File: config.mk
export PLATFORM = asap7
export DESIGN_NAME = dvi_tmds_encoder
export DESIGN_NICKNAME = d
export VERILOG_FILES = /design/src/rtl/dvi_tmds_encoder.sv
export SDC_FILE = /design/constraint.sdc
export NUM_CORES = 1
export LEC_CHECK = 0
export BUFFER_PORTS_ARGS = -buffer_cell BUFx2_ASAP7_75t_R
export CAP_MARGIN = 30
export CORE_MARGIN = 1.5
export CORE_UTILIZATION = 41
export CORNER = BC
export CTS_BUF_LIST = BUFx8_ASAP7_75t_R
export DETAILED_ROUTE_END_ITERATION = 7
export PLACE_DENSITY = 0.6
export REMOVE_ABC_BUFFERS = 1
export SLEW_MARGIN = 30
export SYNTH_ARGS = -nofsm -noshare
export SYNTH_HDL_FRONTEND = slang
export SYNTH_SLANG_ARGS = --single-unit
File: constraint.sdc
# times in ps, capacitances in fF
create_clock -name clk_i -period 210 [get_ports clk_i]
set_input_delay 21 -clock clk_i [delete_from_list [all_inputs] [get_ports clk_i]]
set_output_delay 21 -clock clk_i [all_outputs]
set_load 1 [all_outputs]
File: src/rtl/dvi_tmds_encoder.sv
// DVI 1.0 TMDS encoder for 1-bit RGB: two-stage pipeline, per-channel running disparity.
// Optional sticky disparity monitor (disp_err_o) enabled by defining TMDS_DISP_MON_EN.
module dvi_tmds_encoder #(
    parameter bit         SYNC_ACTIVE_LOW = 1'b1,
    parameter logic [7:0] COLOR_ON        = 8'hFF
) (
    input  logic       clk_i,
    input  logic       rst_i,
    input  logic       red_i,
    input  logic       green_i,
    input  logic       blue_i,
    input  logic       hsync_i,
    input  logic       vsync_i,
    input  logic       de_i,
    output logic [9:0] tmds_red_o,
    output logic [9:0] tmds_green_o,
    output logic [9:0] tmds_blue_o
`ifdef TMDS_DISP_MON_EN
    ,
    output logic       disp_err_o
`endif
);

    localparam logic [9:0] TOK_00 = 10'b1101010100;
    localparam logic [9:0] TOK_01 = 10'b0010101011;
    localparam logic [9:0] TOK_10 = 10'b0101010100;
    localparam logic [9:0] TOK_11 = 10'b1010101011;

    // Transition-minimising stage: q_m[8] = 1 marks the XOR chain.
    function automatic logic [8:0] encode_qm(input logic [7:0] d);
        logic [3:0] n1d;
        logic       use_xnor;
        logic [8:0] q;
        n1d      = 4'($countones(d));
        use_xnor = (n1d > 4'd4) || ((n1d == 4'd4) && !d[0]);
        q        = '0;
        q[0]     = d[0];
        for (int unsigned i = 1; i < 8; i++) begin
            q[i] = use_xnor ? ~(q[i-1] ^ d[i]) : (q[i-1] ^ d[i]);
        end
        q[8] = ~use_xnor;
        return q;
    endfunction

    // Channel index: 0 = blue, 1 = green, 2 = red.
    logic [2:0] color;
    logic [8:0] qm_c  [3];
    logic [3:0] n1_c  [3];
    logic       hs_act, vs_act;

    always_comb begin
        color  = {red_i, green_i, blue_i};
        hs_act = SYNC_ACTIVE_LOW ? ~hsync_i : hsync_i;
        vs_act = SYNC_ACTIVE_LOW ? ~vsync_i : vsync_i;
        for (int unsigned ch = 0; ch < 3; ch++) begin
            qm_c[ch] = encode_qm(color[ch] ? COLOR_ON : '0);
            n1_c[ch] = 4'($countones(qm_c[ch][7:0]));
        end
    end

    logic [8:0] qm_s1 [3];
    logic [3:0] n1_s1 [3];
    logic [3:0] n0_s1 [3];
    logic       de_s1, c0_s1, c1_s1;

    always_ff @(posedge clk_i) begin
        if (rst_i) begin
            for (int unsigned ch = 0; ch < 3; ch++) begin
                qm_s1[ch] <= '0;
                n1_s1[ch] <= '0;
                n0_s1[ch] <= '0;
            end
            de_s1 <= 1'b0;
            c0_s1 <= 1'b0;
            c1_s1 <= 1'b0;
        end else begin
            for (int unsigned ch = 0; ch < 3; ch++) begin
                qm_s1[ch] <= qm_c[ch];
                n1_s1[ch] <= n1_c[ch];
                n0_s1[ch] <= 4'd8 - n1_c[ch];
            end
            de_s1 <= de_i;
            c0_s1 <= hs_act;
            c1_s1 <= vs_act;
        end
    end

    logic signed [4:0] cnt_q  [3];
    logic        [9:0] tmds_q [3];
    logic        [9:0] q_c    [3];
    // One extra bit so an out-of-range update is observable before truncation.
    logic signed [5:0] nxt_c  [3];
    logic signed [5:0] n1s, n0s, diff, cur;
    logic        [9:0] tok;
    logic              qm8;

    always_comb begin
        n1s  = '0;
        n0s  = '0;
        diff = '0;
        cur  = '0;
        tok  = TOK_00;
        qm8  = 1'b0;
        for (int unsigned ch = 0; ch < 3; ch++) begin
            qm8  = qm_s1[ch][8];
            n1s  = signed'({2'b00, n1_s1[ch]});
            n0s  = signed'({2'b00, n0_s1[ch]});
            diff = n1s - n0s;
            cur  = signed'({cnt_q[ch][4], cnt_q[ch]});
            tok  = TOK_00;
            if (ch == 0) begin
                case ({c1_s1, c0_s1})
                    2'b00:   tok = TOK_00;
                    2'b01:   tok = TOK_01;
                    2'b10:   tok = TOK_10;
                    default: tok = TOK_11;
                endcase
            end
            if (!de_s1) begin
                q_c[ch]   = tok;
                nxt_c[ch] = '0;
            end else if ((cnt_q[ch] == 5'sd0) || (n1_s1[ch] == n0_s1[ch])) begin
                q_c[ch]   = {~qm8, qm8, qm8 ? qm_s1[ch][7:0] : ~qm_s1[ch][7:0]};
                nxt_c[ch] = cur + (qm8 ? diff : -diff);
            end else if (((cnt_q[ch] > 5'sd0) && (n1_s1[ch] > n0_s1[ch])) ||
                         ((cnt_q[ch] < 5'sd0) && (n0_s1[ch] > n1_s1[ch]))) begin
                q_c[ch]   = {1'b1, qm8, ~qm_s1[ch][7:0]};
                nxt_c[ch] = cur + (qm8 ? 6'sd2 : 6'sd0) - diff;
            end else begin
                q_c[ch]   = {1'b0, qm8, qm_s1[ch][7:0]};
                nxt_c[ch] = cur - (qm8 ? 6'sd0 : 6'sd2) + diff;
            end
        end
    end

    always_ff @(posedge clk_i) begin
        if (rst_i) begin
            for (int unsigned ch = 0; ch < 3; ch++) begin
                tmds_q[ch] <= TOK_00;
                cnt_q[ch]  <= '0;
            end
        end else begin
            for (int unsigned ch = 0; ch < 3; ch++) begin
                tmds_q[ch] <= q_c[ch];
                cnt_q[ch]  <= nxt_c[ch][4:0];
            end
        end
    end

    assign tmds_blue_o  = tmds_q[0];
    assign tmds_green_o = tmds_q[1];
    assign tmds_red_o   = tmds_q[2];

`ifdef TMDS_DISP_MON_EN
    logic err_c;
    logic disp_err_q;

    always_comb begin
        err_c = 1'b0;
        for (int unsigned ch = 0; ch < 3; ch++) begin
            if (de_s1 && ((nxt_c[ch] > 6'sd10) || (nxt_c[ch] < -6'sd10) || nxt_c[ch][0])) begin
                err_c = 1'b1;
            end
        end
    end

    always_ff @(posedge clk_i) begin
        if (rst_i) begin
            disp_err_q <= 1'b0;
        end else if (err_c) begin
            disp_err_q <= 1'b1;
        end
    end

    assign disp_err_o = disp_err_q;
`else
    logic unused_cnt_msb;
    assign unused_cnt_msb = ^{nxt_c[0][5], nxt_c[1][5], nxt_c[2][5]};
`endif

endmodule

== After elaboration in Yosys (flattened, before gate mapping) ==
Memories as Yosys holds them, arrays and structs flattened.
Cells that the tools add are included.

* Register bits after elaboration: 3
* Memory bits (writable): 96
* Input bits: 8
* Word-level logic and storage cells: 263
* Memories: 5

* Add/sub/neg operators: 66
* $lt $le $gt $ge: 15
* Equal/unequal tests: 8
* Mux-type cells: 73
* Bitwise gates (word level): 68
* Reduce and logical (&&, ||, !) cells: 25

{| class="wikitable"
|+ Memory list
! name !! depth !! width !! rd ports !! clocked after Yosys merged registers in !! write ports !! RTL line !! RTL
|-
| tmds_q || 3 || 10 || 3 || 0 || 3 || 89 || <nowiki>logic [9:0] tmds_q [3];</nowiki>
|-
| qm_s1 || 3 || 9 || 3 || 0 || 3 || 61 || <nowiki>logic [8:0] qm_s1 [3];</nowiki>
|-
| cnt_q || 3 || 5 || 3 || 0 || 3 || 88 || <nowiki>logic signed [4:0] cnt_q [3];</nowiki>
|-
| n0_s1 || 3 || 4 || 3 || 0 || 3 || 63 || <nowiki>logic [3:0] n0_s1 [3];</nowiki>
|-
| n1_s1 || 3 || 4 || 3 || 0 || 3 || 62 || <nowiki>logic [3:0] n1_s1 [3];</nowiki>
|}

{| class="wikitable"
|+ Operators with widths
! cell !! number
|-
| $mux 10 || 12
|-
| $mux 5 || 15
|-
| $add 1x1->2 || 24
|-
| $mux 8 || 6
|-
| $add 2x2->3 || 12
|-
| $add 5x5->5 || 6
|-
| $pmux 10 s3 || 1
|-
| $not 1->1 || 29
|-
| $mux 9 || 3
|-
| $add 3x3->4 || 6
|-
| $gt 4x4->1 || 6
|-
| $mux 1 || 24
|-
| $mux 4 || 6
|-
| $not 8->8 || 3
|-
| $xor 1x1->1 || 21
|-
| $add 5x3->5 || 3
|-
| $gt 5x1->1 const B || 3
|-
| $logic_not 5->1 || 3
|-
| $lt 5x1->1 const B || 3
|-
| $neg 5->5 || 3
|-
| $or 1x1->1 || 15
|-
| $sub 4x4->5 || 3
|-
| $sub 5x3->5 || 3
|-
| $sub 5x5->5 || 3
|-
| other kinds (11) || 42
|}

== Logic depth before layout (Yosys ltp) ==
Gate-level depths: netlist of the first run.

* Depth after elaboration: 31
* Depth in mapped cells: 5
* Gate-level depth less buffers: 4

== Worst setup path after synthesis of the first run ==
OpenSTA, ideal clock, no wires.

* Path kind: register -> register
* Start: mem qm_s1[1][8] (netlist: qm_s1[0][17])
* End: mem cnt_q[1][3] (netlist: cnt_q[0][8])
* Library setup time: 15.0 ps
* Arrival time: 123.4 ps
* Data required time: 195.0 ps
* Path slack: 71.6 ps
* Stages on the path, launching flop included: 6
* Buffers on the path: 1
* Clock period less this slack: 138.4 ps
* Path through: DFFHQNx1 > BUFx6f > OR4x1 > OA31x2 > AOI211x1 > OR2x2

{| class="wikitable"
|+ RTL lines
! element !! RTL line
|-
| from (decl) || 61
|-
| to (decl) || 88
|}

==> results.rst, run 1 <==
.. list-table::
   :header-rows: 1

   * - Metric
     - Value
   * - Highest-count cells in the layout ignoring fill and taps
     - BUFx2_ASAP7_75t_R (43), DFFHQNx1_ASAP7_75t_R (33), INVx1_ASAP7_75t_R (30)
   * - Synth area leader
     - DFFHQNx1_ASAP7_75t_R
   * - Pin slew with the least headroom to its limit
     - 65.8 ps
   * - M4 wire length
     - 21 um
   * - Final Max Tran Viols
     - 0
   * - Setup repair after global routing missed its margin
     - false
   * - Avg Vias per Cell
     - 5.59
   * - Count of final hold-check violations
     - 0
   * - Htree depth
     - 2
   * - Clock-pin slew of the registers on the worst-case setup and hold paths
     - 10 ps
   * - Number of core rows
     - 28
   * - TritonCTS clock tree
     - built
   * - Number of standard cells in the final layout excluding fillers
     - 274
   * - Die Y
     - 10.7 um
   * - Nature of the critical path endpoint
     - flop
   * - CP Cell Sequence
     - OR4x1, OA31x2, AOI211x1, OR2x2
   * - Drt total wl
     - 356 um
   * - Placed insts
     - 261
   * - M2 WL
     - 158 um
   * - Maximum resistive drop on vdd
     - 5.05 mV
   * - Reg-to-reg critical path startpoint
     - cnt_q[0][9]
   * - # clock sinks
     - 33
   * - CP startpoint
     - cnt_q[0][9]
   * - Dpl cell area
     - 26.0 um^2
   * - Parity-gate share of the synthesized area counting xor and xnor cells
     - 0.0269
   * - Count of input and output buffers
     - 37
   * - Synthesis-stage register bit count
     - 33
   * - Total global routing overflow
     - 0
   * - CP Max Fanout
     - 11
   * - Detailed-route DRC error count
     - 0
   * - Run status
     - finished clean
   * - Core area
     - 58.0 um^2
   * - Width of the chip
     - 10.7 um
   * - Pre-Repair DR Iteration Count
     - 3
   * - Post-layout nets
     - 226
   * - Number of buffers inserted during clock tree synthesis
     - 5
   * - Residual antenna-violating net count after detailed routing
     - 0
   * - Minimum clock period
     - 149 ps
   * - Power density over the cells
     - 19100 nW/um^2
   * - Non-Filler Cell Area, Final
     - 27.6 um^2
   * - Worst Clk Skew
     - 1.55 ps
   * - Total global-route track usage
     - 0.0393
   * - Type of element launching the critical path
     - flop
   * - Insertion delay of the later-clocked pin in the worst-skew pair
     - 35 ps
   * - Global-route wire length before repair
     - 581 um
   * - Via count of the first global-routing pass
     - 1415
   * - Setup_tns
     - 0 ps
   * - Number of distinct library cells after synthesis
     - 26
   * - Worst setup path category
     - reg2reg
   * - Hold WC Path Type
     - in2reg
   * - Starting DRC count in detailed routing
     - 37
   * - Full die area
     - 115 um^2
   * - Top cells by area, synth
     - DFFHQNx1_ASAP7_75t_R (40%), BUFx2_ASAP7_75t_R (5.4%), OR3x1_ASAP7_75t_R (5.4%), INVx1_ASAP7_75t_R (5.2%), NAND2x1_ASAP7_75t_R (4.7%)
   * - Slowest-stage cell, CP
     - DFFHQNx1_ASAP7_75t_R
   * - Total standard cell area after synthesis
     - 24.3 um^2
   * - Synthesized-area fraction occupied by ao, oa, aoi and oai cells
     - 0.175
   * - Cell count after synthesis
     - 198
   * - Initial standard-cell utilization of the core
     - 0.420
   * - Ratio of cells with drive above 1 in the final layout
     - 0.349
   * - Largest incremental delay on the critical path
     - 61 ps
   * - Maximum number of pins on one net before global-route repair
     - 17
   * - Clock Root Buffer
     - BUFx8_ASAP7_75t_R
   * - Area share of the largest cell type after synthesis
     - 0.395
   * - Gp weighted congestion
     - 0.508
   * - Synthesized area per cell
     - 0.123 um^2
   * - Area added between synthesis and finish
     - 13.2%
   * - Max-Slew Margin vs Limit
     - 0.794
   * - Crit path required time
     - 238 ps
   * - Most common cell after layout, fill and taps aside
     - BUFx2_ASAP7_75t_R
   * - Total of max-cap violations
     - 0
   * - Total half-perimeter wirelength after legalization and detailed placement
     - 273 um
   * - Worst hold path startpoint
     - blue_i
   * - Final clock period utilization by the worst path
     - 0.710
   * - Leakage
     - 0.0169 uW
   * - Fraction of the mapped netlist area in adder cells
     - 0
   * - Hold Slack
     - 2.90 ps
   * - Final setup vio count
     - 0
   * - Highest clock rate
     - 6.70 GHz
   * - Avg WL per Cell
     - 1.30 um
   * - Ant. Diodes
     - 0
   * - Detailed-routed wire length on M3
     - 164 um
   * - Number of warnings printed during yosys synthesis
     - 6
   * - Detailed-route via count
     - 1532
   * - Simple-gate share of the synthesized area
     - 0.239
   * - Post-CTS Resized
     - 0
   * - Share of synthesized area occupied by flip-flops and latches
     - 0.395
   * - Dominant combinational cell family by area after synthesis
     - simple AND/OR/NAND/NOR gates
   * - Total I/O pin count
     - 38
   * - CTS Buffer Depth
     - 2
   * - Data arrival at the endpoint of the critical path
     - 177 ps
[repair_timing]
item,4_1_cts,5_1_grt
setup buffers,0,0
hold buffers,6,0
setup endpoints to repair,0,0
endpoints found under the hold margin,7,0
[layer usage]
| layer | GRT usage | up-vias | share of wire |
|---|---|---|---|
| M1 | - | 657 | - |
| M2 | 0.0873 | 788 | 0.44 |
| M3 | 0.0760 | 69 | 0.46 |
| M4 | 0.0151 | 18 | 0.059 |
| M5 | 0.0126 | 0 | 0.034 |
| M6 | 0 | 0 | 0 |
| M7 | 0 | - | 0 |
[report_power, final]
| part | leakage (uW) | switching, uW | total (uW) | internal (uW) |
|---|---|---|---|---|
| registers | 0.00507 | 10.8 | 257 | 246 |
| logic | 0.0109 | 29.0 | 59.7 | 30.6 |
| clock network | 0.000930 | 79.2 | 209 | 130 |
| total | 0.0169 | 119 | 526 | 407 |
[kinds of logic (layout without fill, tap and decap cells)]
| kind of cell | Yosys count | in the layout |
|---|---|---|
| simple gates | 64 | 64 |
| compound gates | 37 | 37 |
| buf+inv | 60 | 80 |
| xor+xnor | 4 | 4 |
| flops | 33 | 33 |
[flip-flops by register name, indices dropped and copies added (netlist names)]
name / count
de_s1: 1
n1_s1: 2
c0_s1: 1
cnt_q: 12
c1_s1: 1
n0_s1: 1
qm_s1: 3
tmds_q: 12
[cells in the mapped netlist]
cell	number
OR3x1_ASAP7_75t_R	15
NOR2x1_ASAP7_75t_R	7
NOR2x2_ASAP7_75t_R	1
AND2x2_ASAP7_75t_R	8
BUFx3_ASAP7_75t_R	6
AND4x1_ASAP7_75t_R	2
OA21x2_ASAP7_75t_R	2
INVx1_ASAP7_75t_R	29
OA211x2_ASAP7_75t_R	7
OAI21x1_ASAP7_75t_R	4
XNOR2x1_ASAP7_75t_R	1
NAND2x1_ASAP7_75t_R	13
OA31x2_ASAP7_75t_R	1
BUFx2_ASAP7_75t_R	18
OR2x2_ASAP7_75t_R	4
BUFx6f_ASAP7_75t_R	4
OR4x1_ASAP7_75t_R	4
AOI211x1_ASAP7_75t_R	4
INVx2_ASAP7_75t_R	1
NAND3x1_ASAP7_75t_R	1
AOI21x1_ASAP7_75t_R	7
AND3x1_ASAP7_75t_R	9
AO21x1_ASAP7_75t_R	12
XOR2x2_ASAP7_75t_R	3
BUFx4f_ASAP7_75t_R	2
DFFHQNx1_ASAP7_75t_R	33
[final timing paths]
kind | to | slack [ps] | cells after the start
setup / recovery | cnt_q[0][8] | 61 | 4
hold / removal | qm_s1[0][8] | 3 | 3
setup reg to reg | cnt_q[0][8] | 61 | 4
hold reg to reg | cnt_q[0][13] | 46 | 2
[final cells by class]
cell class	instances	area [um^2]
clock buffer	6	1.05
clock inverter	1	0.0437
fill	278	30.4
inverter	30	1.33
multi-input combinational	105	10.7
sequential	33	9.62
tap	56	1.63
timing repair buffer	43	3.13
[critical path: cells and delay by family (launching register included)]
family,cells,cell delay [ps]
AOI/OAI and AO/OA,2,31
DFF,1,61
and+or+nand+nor,2,49
[metrics by stage]
stage                     worst slack (ps)  total power [uW]   util
after CTS                             60.9               531  0.475
final                                 60.8               526  0.475
after floorplan                       60.3               302      -
after detailed placement              55.6               322  0.449
after global placement                56.3               322  0.449
after global routing                  57.0               540  0.475
No activity file was read; power rests on OpenSTA's default activity.
==> run 2, diff against run 1 <==
Clock period 210 ps to 150 ps, I/O delays scaled along.
==> results.rst, run 2 (synthesis results as in run 1) <==
.. list-table::
   :header-rows: 1

   * - Metric
     - Value
   * - Run status
     - finished clean
   * - Pin slew with the least headroom to its limit
     - 50.3 ps (-15.5 ps)
   * - Capturing instance or port of the critical path
     - cnt_q[0][3]
   * - Total of max-cap violations
     - 0 (unchanged)
   * - Instance count on the critical path
     - 3 (-1)
   * - Highest-count cells in the layout ignoring fill and taps
     - BUFx2_ASAP7_75t_R (48), DFFHQNx1_ASAP7_75t_R (33), INVx1_ASAP7_75t_R (29)
   * - Nature of the critical path endpoint
     - flop
   * - Pre-Repair DR Iteration Count
     - 3 (unchanged)
   * - Ratio of cells with drive above 1 in the final layout
     - 0.415 (+0.0663)
   * - Power density over the cells
     - 26600 nW/um^2 (+39%)
   * - Avg WL per Cell
     - 1.29 um (-0.75%)
   * - Total I/O pin count
     - 38 (unchanged)
   * - Count of input and output buffers
     - 37 (unchanged)
   * - Post-layout nets
     - 248 (+9.7%)
   * - Count of final hold-check violations
     - 0 (unchanged)
   * - Most common cell after layout, fill and taps aside
     - BUFx2_ASAP7_75t_R
   * - Drt total wl
     - 383 um (+7.6%)
   * - Htree depth
     - 2 (unchanged)
   * - Worst setup path category
     - reg2reg
   * - Type of element launching the critical path
     - flop
   * - Final setup vio count
     - 0 (unchanged)
   * - Crit path required time
     - 174 ps (-64 ps)
   * - Clock Root Buffer
     - BUFx8_ASAP7_75t_R
   * - Detailed-route DRC error count
     - 0 (unchanged)
   * - Number of core rows
     - 28 (unchanged)
   * - Reg2reg setup slack
     - 12 ps (-49 ps)
   * - Critical path buffer and inverter count
     - 0 (unchanged)
   * - Critical R2R Capture
     - cnt_q[0][3]
   * - CTS Buffer Depth
     - 2 (unchanged)
   * - Width of the chip
     - 10.7 um (unchanged)
   * - Post-route core utilization
     - 0.511 (+0.0352)
   * - Die Y
     - 10.7 um (unchanged)
   * - Detailed-route via count
     - 1579 (+3.1%)
   * - Setup repair after global routing missed its margin
     - false
   * - Final clock period utilization by the worst path
     - 0.922 (+0.212)
   * - Maximum resistive drop on vdd
     - 6.43 mV (+27%)
   * - Max-Slew Margin vs Limit
     - 0.843 (+0.0484)
   * - CP Cell Sequence
     - OA211x2, OR3x1, AOI21x1
   * - Largest incremental delay on the critical path
     - 55 ps (-6 ps)
   * - Worst Clk Skew
     - 1.92 ps (+0.366 ps)
   * - Number of buffers inserted during clock tree synthesis
     - 5 (unchanged)
   * - # clock sinks
     - 33 (unchanged)
   * - Avg Vias per Cell
     - 5.32 (-4.9%)
   * - Total half-perimeter wirelength after legalization and detailed placement
     - 299 um (+9.4%)
   * - Area added between synthesis and finish
     - 21.6%
   * - Highest clock rate
     - 7.23 GHz (+7.8%)
   * - Slowest-stage cell, CP
     - DFFHQNx1_ASAP7_75t_R
   * - Cell count of the worst reg-to-reg path
     - 3 (-1)
   * - Total global-route track usage
     - 0.0440 (+0.00470)
   * - Total global routing overflow
     - 0 (unchanged)
   * - Pwr Total
     - 786 uW (+49%)
   * - Clock-pin slew of the registers on the worst-case setup and hold paths
     - 11 ps (about the same)
   * - Setup_tns
     - 0 ps (unchanged)
   * - Final Max Tran Viols
     - 0 (unchanged)
   * - Residual antenna-violating net count after detailed routing
     - 0 (unchanged)
   * - Full die area
     - 115 um^2 (unchanged)
   * - Ant. Diodes
     - 0 (unchanged)
   * - Starting DRC count in detailed routing
     - 46 (+24%)
   * - Data arrival at the endpoint of the critical path
     - 163 ps (-15 ps)
   * - TritonCTS clock tree
     - built
   * - Post-CTS Resized
     - 0 (unchanged)
   * - CP startpoint
     - qm_s1[0][8]
   * - Reg-to-reg critical path startpoint
     - qm_s1[0][8]
   * - Insertion delay of the later-clocked pin in the worst-skew pair
     - 36 ps (about the same)
   * - Global-route wire length before repair
     - 644 um (+11%)
   * - CP delay by family, top
     - flip-flops
   * - Hold WC Path Type
     - in2reg
   * - CP Max Fanout
     - 7 (-4)
   * - Via count of the first global-routing pass
     - 1549 (+9.5%)
   * - Largest registers
     - cnt_q x12, tmds_q x12, qm_s1 x3
   * - Gp weighted congestion
     - 0.522 (+2.8%)
   * - Minimum clock period
     - 138 ps (-10.8 ps)
   * - Maximum number of pins on one net before global-route repair
     - 15 (-2)
   * - Initial standard-cell utilization of the core
     - 0.420 (unchanged)
   * - Core area
     - 58.0 um^2 (unchanged)
   * - Leakage
     - 0.0193 uW (+14%)
run 2: cell count changes in the layout (fill, tap and decap cells not counted), sizes merged:
cell and delta:
BUF +23
run 2: what timing repair did:
action,CTS,global route
endpoints found under the hold margin,9,0
hold buffers,11,0
setup buffers,0,0
run 2: final cells by class:
class	count	area, um^2
well taps	56	1.63
inverters	30	1.33
flip-flops and latches	33	9.62
repair buffers	65	4.99
multi-input cells	105	10.7
fillers	300	28.4
clock buffers	7	1.22
clock inverters	1	0.0583
run 2: layer usage:
| layer | part of all wire | track usage | vias up | wire length, um |
|---|---|---|---|---|
| M1 | - | - | 701 | - |
| M2 | 0.43 | 0.0920 | 796 | 163 |
| M3 | 0.48 | 0.0878 | 65 | 182 |
| M4 | 0.065 | 0.0215 | 17 | 25 |
| M5 | 0.026 | 0.0123 | 0 | 10 |
| M6 | 0 | 0 | 0 | 0 |
| M7 | 0 | 0 | - | 0 |
run 2: worst register-to-register path, stage delays in order, from the launching register on:
cell and delay (ps):
DFFHQNx1_ASAP7_75t_R 55, OA211x2_ASAP7_75t_R 40, OR3x1_ASAP7_75t_R 23, AOI21x1_ASAP7_75t_R 9
run 2: worst min-delay path by stage:
stage / startpoint / end / slack [ps] / depth (start not counted)
after floorplan: rst_i / c0_s1 / 10 / 1
after global placement: blue_i / qm_s1[0][8] / 23 / 2
after detailed placement: blue_i / qm_s1[0][8] / 23 / 2
after CTS: de_i / de_s1 / 2 / 3
after global routing: de_i / de_s1 / 2 / 3
final: de_i / de_s1 / 2 / 3
run 2: metrics by stage:
stage	setup slack (ps)	hold slack, ps	instances	cell area [um^2]
6_report	11.7	2.15	297	29.6
5_1_grt	8.43	2.25	297	29.6
4_1_cts	12.1	2.38	297	29.6
3_5_place_dp	8.03	22.9	278	27.5
3_3_place_gp	8.51	22.7	278	27.5
2_1_floorplan	0.327	10.2	168	21.7
run 2: power breakdown:
group	internal, uW	switching, uW
logic	52.0	47.6
clock network	212	119
registers	345	11.0
==> run 3, diff against run 2 <==
Settings changed: CORE_MARGIN 1.5 to not set, TNS_END_PERCENT set to 20.
Clock period 150 ps to 170 ps, I/O delays scaled along.
==> results.rst, run 3 (synthesis results as in run 1) <==
.. list-table::
   :header-rows: 1

   * - Metric
     - Value
   * - Maximum resistive drop on vdd
     - 5.26 mV (-18%)
   * - Leakage
     - 0.0184 uW (-4.6%)
   * - Final setup vio count
     - 0 (unchanged)
   * - Count of final hold-check violations
     - 0 (unchanged)
   * - Detailed-route DRC error count
     - 0 (unchanged)
   * - Total global routing overflow
     - 0 (unchanged)
   * - Post-CTS Resized
     - 0 (unchanged)
   * - Crit path required time
     - 198 ps (+23 ps)
   * - Part of the power in the clock network
     - 0.424 (+0.003)
   * - Minimum clock period
     - 147 ps (+8.93 ps)
   * - Switching Share
     - 0.226 (+0.000436)
   * - Critical path buffer and inverter count
     - 0 (unchanged)
   * - Final clock period utilization by the worst path
     - 0.866 (-0.0560)
   * - Area used by multi-input combinational logic
     - 10.7 um^2 (unchanged)
   * - CP startpoint
     - qm_s1[0][17]
   * - Setup_tns
     - 0 ps (unchanged)
   * - Htree depth
     - 2 (unchanged)
   * - Dpl cell area
     - 26.8 um^2 (-2.5%)
   * - Hold WC Path Type
     - in2reg
   * - Pin slew with the least headroom to its limit
     - 53.8 ps (+3.45 ps)
   * - Clock-pin slew of the registers on the worst-case setup and hold paths
     - 11 ps (about the same)
   * - Run status
     - finished clean
   * - Die Y
     - 9.71 um (-9.3%)
   * - GRT M4 Usage
     - 0.0261 (+0.00463)
   * - CP Max Fanout
     - 8 (+1)
   * - # clock sinks
     - 33 (unchanged)
   * - Starting DRC count in detailed routing
     - 6 (-87%)
   * - Insertion delay of the later-clocked pin in the worst-skew pair
     - 36 ps (about the same)
   * - Width of the chip
     - 9.71 um (-9.3%)
   * - Gp weighted congestion
     - 0.526 (+0.79%)
   * - Critical R2R Capture
     - cnt_q[0][9]
   * - Slowest-stage cell, CP
     - DFFHQNx1_ASAP7_75t_R
   * - Internal power
     - 533 uW (-12%)
   * - CP Cell Sequence
     - XOR2x2, OA21x2, OA211x2
   * - Worst Clk Skew
     - 1.86 ps (-0.0558 ps)
   * - Final Max Tran Viols
     - 0 (unchanged)
   * - Sequential share of power
     - 0.457 (+0.005)
   * - Share of total power in combinational logic
     - 0.119 (-0.008)
   * - Most common cell after layout, fill and taps aside
     - BUFx2_ASAP7_75t_R
   * - Placed insts
     - 270 (-2.9%)
   * - Nature of the critical path endpoint
     - flop
   * - Post-layout nets
     - 239 (-3.6%)
   * - TritonCTS clock tree
     - built
   * - Number of buffers added for setup after CTS
     - 0 (unchanged)
   * - CTS Buffer Depth
     - 2 (unchanged)
   * - Instance count on the critical path
     - 3 (unchanged)
   * - Most heavily used metal layer in global routing
     - M2
   * - Worst setup path category
     - reg2reg
   * - Layout filler cell count
     - 282 (-6.0%)
   * - Global routing usage on M2
     - 0.112 (+0.0199)
   * - Avg WL per Cell
     - 1.21 um (-6.3%)
   * - Setup repair after global routing missed its margin
     - false
   * - Reported net switching power
     - 156 uW (-12%)
   * - Largest incremental delay on the critical path
     - 58 ps (+3 ps)
   * - Global-route wire length before repair
     - 616 um (-4.3%)
   * - Core area
     - 58.0 um^2 (unchanged)
   * - Ant. Diodes
     - 0 (unchanged)
   * - Highest clock rate
     - 6.79 GHz (-6.1%)
   * - Post-route core utilization
     - 0.497 (-0.0133)
   * - GRT M3 Usage
     - 0.0887 (+0.000882)
   * - Highest-count cells in the layout ignoring fill and taps
     - BUFx2_ASAP7_75t_R (47), DFFHQNx1_ASAP7_75t_R (33), INVx1_ASAP7_75t_R (29)
   * - Maximum number of pins on one net before global-route repair
     - 17 (+2)
   * - Hold Slack
     - 0.603 ps (-1.55 ps)
   * - Reg2reg setup slack
     - 23 ps (+11 ps)
   * - Type of element launching the critical path
     - flop
   * - Via count of the first global-routing pass
     - 1478 (-4.6%)
   * - Clock Root Buffer
     - BUFx8_ASAP7_75t_R
   * - CP delay by family, top
     - flip-flops
   * - Number of core rows
     - 28 (unchanged)
   * - Drt total wl
     - 348 um (-9.1%)
   * - Pre-Repair DR Iteration Count
     - 2 (-1)
   * - Cell count of the worst reg-to-reg path
     - 3 (unchanged)
   * - Number of standard cells in the final layout excluding fillers
     - 288 (-3.0%)
   * - Total global-route track usage
     - 0.0493 (+0.00535)
   * - Power density over the cells
     - 23900 nW/um^2 (-10%)
   * - Capturing instance or port of the critical path
     - cnt_q[0][9]
   * - Hold-fix buffers, CTS
     - 9 (-2)
   * - Total of max-cap violations
     - 0 (unchanged)
   * - Number of buffers inserted during clock tree synthesis
     - 5 (unchanged)
   * - Total half-perimeter wirelength after legalization and detailed placement
     - 265 um (-11%)
   * - Total area of sequential cells
     - 9.62 um^2 (unchanged)
   * - Total I/O pin count
     - 38 (unchanged)
   * - Full die area
     - 94.2 um^2 (-18%)
   * - Max-Slew Margin vs Limit
     - 0.832 (-0.0108)
   * - Initial standard-cell utilization of the core
     - 0.420 (unchanged)
   * - Non-Filler Cell Area, Final
     - 28.8 um^2 (-2.6%)
   * - Avg Vias per Cell
     - 5.38 (+1.2%)
   * - Data arrival at the endpoint of the critical path
     - 175 ps (+12 ps)
   * - Count of input and output buffers
     - 37 (unchanged)
   * - Ratio of cells with drive above 1 in the final layout
     - 0.392 (-0.0227)
   * - Reg-to-reg critical path startpoint
     - qm_s1[0][17]
   * - Area added between synthesis and finish
     - 18.4%
   * - Residual antenna-violating net count after detailed routing
     - 0 (unchanged)
   * - Detailed-route via count
     - 1549 (-1.9%)
   * - Largest registers
     - cnt_q x12, tmds_q x12, qm_s1 x3
run 3: cell types whose count changed in the layout (fill, tap and decap cells not counted):
cell	delta
BUFx3_ASAP7_75t_R	-8
BUFx2_ASAP7_75t_R	-1
run 3: through the flow:
step	worst slack (ps)	total power (uW)
after global placement	20.1	401
after global routing	20.4	709
final	22.8	689
after floorplan	20.3	373
after CTS	24.1	693
after detailed placement	19.4	401
run 3: final cells by class:
class / instances / share of cell area
timing repair buffer: 56 / 0.146
sequential: 33 / 0.334
clock inverter: 1 / 0.00202
clock buffer: 7 / 0.0425
multi-input combinational: 105 / 0.373
tap: 56 / 0.0567
inverter: 30 / 0.0460
run 3: worst min-delay path by stage:
stage               startpoint           end  slack (ps)  depth (start not counted)
floorplan                rst_i         c0_s1          12                          1
finish                 green_i  qm_s1[0][17]         0.6                          3
global route           green_i  qm_s1[0][17]         0.5                          3
global placement        blue_i   qm_s1[0][8]          25                          2
detailed placement      blue_i   qm_s1[0][8]          25                          2
CTS                      red_i  n0_s1[0][11]         0.3                          3
run 3: layer usage:
metal	wire length, um	vias up
M4	26	19
M1	-	684
M6	0	0
M2	157	789
M3	154	57
M7	0	-
M5	10	0
run 3: power by group through the flow:
stage                     clock (uW)  combinational (uW)  sequential, uW
after floorplan                    0                48.4             325
after global placement             0                77.3             324
after detailed placement           0                77.4             324
after CTS                        296                81.9             315
after global routing             307                86.2             316
final                            293                81.7             315
run 3: worst reg2reg max path: stages, from the launching register on:
cell	delay, ps
DFFHQNx1_ASAP7_75t_R	58
XOR2x2_ASAP7_75t_R	43
OA21x2_ASAP7_75t_R	20
OA211x2_ASAP7_75t_R	19
